**config.mk**
```make
export PLATFORM = ihp-sg13g2
export DESIGN_NAME = cache_control_l1
export DESIGN_NICKNAME = d
export VERILOG_FILES = /design/src/rtl/cache_control_l1.sv
export SDC_FILE = /design/constraint.sdc
export NUM_CORES = 1
export LEC_CHECK = 0
export BUFFER_PORTS_ARGS = -buffer_cell sg13g2_buf_4
export CAP_MARGIN = 10
export CORE_AREA = 22 22 85 88
export DETAILED_ROUTE_END_ITERATION = 10
export DIE_AREA = 0 0 107 110
export HOLD_SLACK_MARGIN = 0.02
export PLACE_DENSITY = 0.84
export SYNTH_ARGS = -nofsm -noshare
export SYNTH_HDL_FRONTEND = slang
export SYNTH_SLANG_ARGS = --single-unit
```
**constraint.sdc**
```tcl
create_clock -name clk -period 2.2 [get_ports clk]
set_input_delay 0.66 -clock clk [delete_from_list [all_inputs] [get_ports clk]]
set_output_delay 0.66 -clock clk [all_outputs]
set_load 0.005 [all_outputs]
```
**src/rtl/cache_control_l1.sv**
```systemverilog
// ----------------------------------------------------------------------------
// cache_control_l1
//
// Control FSM for a 2-way set-associative L1 cache. Accepts CPU requests,
// detects hits from the ways' hit/dirty status, chooses an LRU victim on a
// miss, and runs the writeback/fill handshake with the next memory level.
// The datapath (address/data muxes and the ways) is outside this block and
// is steered by way_sel and pmem_addr_sel.
//
// Ports
//   clk, rst_n                  clock, asynchronous active-low reset
//   set                         set index of the current CPU address
//   mem_read, mem_write         CPU request, held until mem_resp
//   mem_resp                    one-cycle completion pulse to the CPU
//   hit0/1, dirty0/1            combinational status from way 0/1 for set
//   load_word0/1                word write strobe to way 0/1 (CPU store)
//   load_line0/1                line fill strobe to way 0/1
//   way_sel                     way select for data out and writeback tag
//   pmem_addr_sel               0 = CPU address (fill), 1 = writeback address
//   pmem_read, pmem_write       lower-level request, held until pmem_resp
//   pmem_resp                   lower-level completion pulse
//   hit_count, miss_count       performance counters
//   state_dbg                   current FSM state (CHECK=0, WRITEBACK=1,
//                               FILL=2) for observation
//
// Handshakes: the CPU holds mem_read/mem_write until mem_resp is seen high
// for one cycle; this block holds pmem_read/pmem_write until pmem_resp is
// seen high for one cycle. pmem_resp outside WRITEBACK/FILL is ignored.
//
// Build option: define CACHE_L1_PERF_CNT_EN to include the saturating
// hit/miss counters; otherwise both counter ports are tied to 0.
// ----------------------------------------------------------------------------
module cache_control_l1 #(
    parameter int sets = 8
) (
    input  logic                     clk,
    input  logic                     rst_n,
    input  logic [$clog2(sets)-1:0]  set,
    input  logic                     mem_read,
    input  logic                     mem_write,
    output logic                     mem_resp,
    input  logic                     hit0,
    input  logic                     hit1,
    input  logic                     dirty0,
    input  logic                     dirty1,
    output logic                     load_word0,
    output logic                     load_word1,
    output logic                     load_line0,
    output logic                     load_line1,
    output logic                     way_sel,
    output logic                     pmem_addr_sel,
    output logic                     pmem_read,
    output logic                     pmem_write,
    input  logic                     pmem_resp,
    output logic [31:0]              hit_count,
    output logic [31:0]              miss_count,
    output logic [1:0]               state_dbg
);

    typedef enum logic [1:0] {
        CHECK     = 2'd0,
        WRITEBACK = 2'd1,
        FILL      = 2'd2
    } state_t;

    state_t            state;
    logic [sets-1:0]   lru;      // lru[s] = way to evict next in set s
    logic              victim;   // victim way, frozen for the whole miss

    logic req;
    logic hit;
    logic hit_way;
    logic lru_way;
    logic victim_dirty;

    assign req          = mem_read | mem_write;
    assign hit          = hit0 | hit1;
    // Way 0 wins if both ways report a hit.
    assign hit_way      = ~hit0;
    assign lru_way      = lru[set];
    assign victim_dirty = lru_way ? dirty1 : dirty0;

    assign state_dbg = state;

    // ------------------------------------------------------------------
    // State, LRU and victim registers
    // ------------------------------------------------------------------
    always_ff @(posedge clk or negedge rst_n) begin
        if (!rst_n) begin
            state  <= CHECK;
            lru    <= '0;
            victim <= 1'b0;
        end else begin
            case (state)
                CHECK: begin
                    if (req && hit) begin
                        lru[set] <= ~hit_way;
                    end else if (req) begin
                        victim <= lru_way;
                        state  <= victim_dirty ? WRITEBACK : FILL;
                    end
                end
                WRITEBACK: begin
                    if (pmem_resp) state <= FILL;
                end
                FILL: begin
                    if (pmem_resp) state <= CHECK;
                end
                default: state <= CHECK;
            endcase
        end
    end

    // ------------------------------------------------------------------
    // Output decode. Hit response and line load are same-cycle reactions
    // to hit/pmem_resp, so outputs are decoded from state plus inputs.
    // Everything is forced low while reset is asserted so that an
    // in-flight pmem request drops immediately.
    // ------------------------------------------------------------------
    always_comb begin
        mem_resp      = 1'b0;
        load_word0    = 1'b0;
        load_word1    = 1'b0;
        load_line0    = 1'b0;
        load_line1    = 1'b0;
        way_sel       = 1'b0;
        pmem_addr_sel = 1'b0;
        pmem_read     = 1'b0;
        pmem_write    = 1'b0;
        if (rst_n) begin
            case (state)
                CHECK: begin
                    if (req && hit) begin
                        mem_resp   = 1'b1;
                        way_sel    = hit_way;
                        // A simultaneous read+write is handled as a write.
                        load_word0 = mem_write & ~hit_way;
                        load_word1 = mem_write &  hit_way;
                    end
                end
                WRITEBACK: begin
                    pmem_write    = 1'b1;
                    pmem_addr_sel = 1'b1;
                    way_sel       = victim;
                end
                FILL: begin
                    pmem_read  = 1'b1;
                    way_sel    = victim;
                    load_line0 = pmem_resp & ~victim;
                    load_line1 = pmem_resp &  victim;
                end
                default: ;
            endcase
        end
    end

`ifdef CACHE_L1_PERF_CNT_EN
    // ------------------------------------------------------------------
    // Saturating performance counters. Retry hits after a fill count as
    // hits because they produce a CHECK-state mem_resp.
    // ------------------------------------------------------------------
    logic hit_evt;
    logic miss_evt;

    assign hit_evt  = (state == CHECK) && req && hit;
    assign miss_evt = (state == CHECK) && req && !hit;

    always_ff @(posedge clk or negedge rst_n) begin
        if (!rst_n) begin
            hit_count  <= '0;
            miss_count <= '0;
        end else begin
            if (hit_evt && (hit_count != 32'hFFFF_FFFF))
                hit_count <= hit_count + 32'd1;
            if (miss_evt && (miss_count != 32'hFFFF_FFFF))
                miss_count <= miss_count + 32'd1;
        end
    end
`else
    assign hit_count  = 32'd0;
    assign miss_count = 32'd0;
`endif

endmodule

```
==> results_dict.tcl <==
set metrics [dict create \
    outcome "finished clean" \
    dpl_worst_slack_ns 0.259 \
    drv_cap 0 \
    die_y_um 110 \
    grt_pass1_vias 711 \
    clock-sinks 11 \
    clkPwrFrac 0.105 \
    drv_fanout 0 \
    end_kind "output port" \
    wl_per_cell_um 27.0 \
    p_comb_frac 0.296 \
    coreArea_mm2 0.00404 \
    grt_max_degree 9 \
    vdd.ir_drop.worst_mv 2.96 \
    num_antenna_cells 0 \
    ys_seq_area_frac 0.313 \
    intPower_mw 0.521 \
    fin_ws_ns 0.257 \
    hold_class "flip-flop to flip-flop" \
    netlist_top_cells_area "dfrbpq_1 (31%), buf_1 (28%), mux2_1 (11%), mux4_1 (4.4%), buf_16 (2.6%)" \
    start_kind "input port" \
    yosysUniqueCellTypes 23 \
    tapCellCount 0 \
    min_from "lru[6]$_DFFE_PN0P_" \
    required_ns 1.54 \
    synth-seq-cells 11 \
    hold_violations 0 \
    io_pins 87 \
    drive_gt1_frac 0.177 \
    ys.warnings.count 1 \
    slowest_delay_ns 0.12 \
    worstPathArrival_ns 1.28 \
    period_share 0.883 \
    whs_path_depth 1 \
    synth_top_area_frac 0.313 \
    slew-limit-headroom 0.909 \
    vias 661 \
    crit_type "input port to output port" \
    grt-ovfl-total 0 \
    fp.dieW_um 107 \
    leakage_nw 135 \
    r2r_cells 5 \
    dieArea_mm2 0.0118 \
    drv_slew 0 \
    routed_wl_um 4260 \
    power_density_mw_per_mm2 336 \
    route.detailed.drc 0 \
    fin_nets 171 \
    hpwl_um 3870 \
    swShare 0.234 \
    cp-startpoint "hit0" \
    cts_buffer_depth 2 \
    areaGrowthSynthToFinish_pct 17.8 \
    p_switching_mw 0.159 \
    cts_tree "done" \
    cpMaxStageDelayCell "nor3_2" \
    cts_buffers 3 \
    root_buffer "buf_2" \
    cts_setup_buffers 0 \
    h-tree-depth 1 \
    synth.most_common_cell "buf_1" \
    avgSynthCellArea_um2 12.9 \
    synth_common_cells "buf_1 (67), dfrbpq_1 (11), mux2_1 (10), nor2_1 (6), nand3_1 (5)" \
    fin_tns_setup_ns 0 \
    synth_top_flop_cell "dfrbpq_1" \
    grt.total_usage 0.0505 \
    path_cells "buf_4 -> nor2_1 -> nor3_2 -> nand2b_1 -> nor3_1 -> buf_4" \
    first_pass_iters 4 \
    drtIter0Drc 27 \
    setup_viol 0 \
    fmax_mhz 515 \
    crit_top_cell "buf_4" \
    ant_nets 0 \
    worst-path-max-fanout 4 \
    worst_slew_pin_slew_ns 0.228 \
    reg2reg_from "state_dbg[0]$_DFFE_PN0P_" \
    start_util 0.426 \
    syn_area_mm2 0.00172 \
    cts_resized 0 \
    clkTransAtPathRegs_ns 0.06 \
    avgViaCountPerCell 4.18 \
    numPortBuffers 22 \
    netlist_instances 133 \
    insertion_delay_ns 0.17 \
    cts_hold_buf 0 \
    grt_pass1_wl_um 5910 \
    period_minus_slack_ns 1.94 \
    grt_setup_unrepaired "false" \
    antenna_found_initial 0 \
    place_congestion 0.606 \
    yosysTopAreaCell "dfrbpq_1" \
    seqPwrFrac 0.599 \
    std_cell_rows 17 \
    skew_ns 0.00424 \
]
per-layer routing:
layer	track usage	vias to the layer above	routed length (um)
Metal1	-	364	-
Metal2	0.133	291	2300
Metal3	0.0752	6	1950
Metal4	0	0	10
Metal5	0	-	0
final timing paths:
check                                                 to  slack (ns)
max in group asynchronous             lru[1]$_DFFE_PN0P_        1.31
worst min register to register        lru[6]$_DFFE_PN0P_        0.33
worst max-delay path                          load_word1        0.26
worst min-delay path                  lru[6]$_DFFE_PN0P_        0.33
worst max register to register        lru[5]$_DFFE_PN0P_        1.13
min in group asynchronous       state_dbg[0]$_DFFE_PN0P_        0.69
flip-flops by register name, indices dropped and copies added, names as in the netlist:
name / flops
victim: 1
lru: 8
state_dbg: 2
cells in the final DEF (no fill, tap or decap), types with 2 or more instances in the layout:
cell type  count
tielo         64
buf_4         22
dfrbpq_1      11
mux2_1        10
nor2_1         6
inv_1          5
nand3_1        5
nor2b_1        4
and2_1         4
buf_1          4
nand2_1        3
nand4_1        3
buf_2          3
o21ai_1        2
a21oi_1        2
mux4_1         2
metrics by stage:
stage / hold slack, ns / instances / util / instance area [um2] / power [mW]
after floorplan: 0.299 / 196 / - / 2180 / 0.557
after global placement: 0.312 / 154 / 0.493 / 1990 / 0.602
after detailed placement: 0.312 / 154 / 0.493 / 1990 / 0.608
after CTS: 0.329 / 158 / 0.502 / 2030 / 0.677
after global routing: 0.342 / 158 / 0.502 / 2030 / 0.719
final: 0.326 / 158 / 0.502 / 2030 / 0.680
power groups by stage:
stage                     Sequential, mW  Clock [mW]  Combinational [mW]
after floorplan                    0.402           0               0.155
after global placement             0.412           0               0.190
after detailed placement           0.414           0               0.194
after CTS                          0.409      0.0736               0.195
after global routing               0.415      0.0822               0.222
final                              0.408      0.0714               0.201
kinds of logic after synthesis:
kind of cell | after synthesis | synth area share
simple gates | 31 | 0.171
mux | 13 | 0.161
flops | 11 | 0.313
other cells | 1 | 0.00422
buf+inv | 72 | 0.322
compound gates | 5 | 0.0285
worst max-delay path, delay by kind of cell:
kind / cells / cell delay (ns)
buf+inv: 2 / 0.19
simple gates: 4 / 0.43
final cells by class:
type | count | area [um2]
tie cells | 64 | 464
fillers | 242 | 2010
clock inverters | 1 | 5.44
clock buffers | 3 | 27.2
repair buffers | 26 | 348
multi-input cells | 49 | 621
flip-flops and latches | 11 | 539
inverters | 4 | 21.8
No activity file was read; power rests on OpenSTA's default activity.
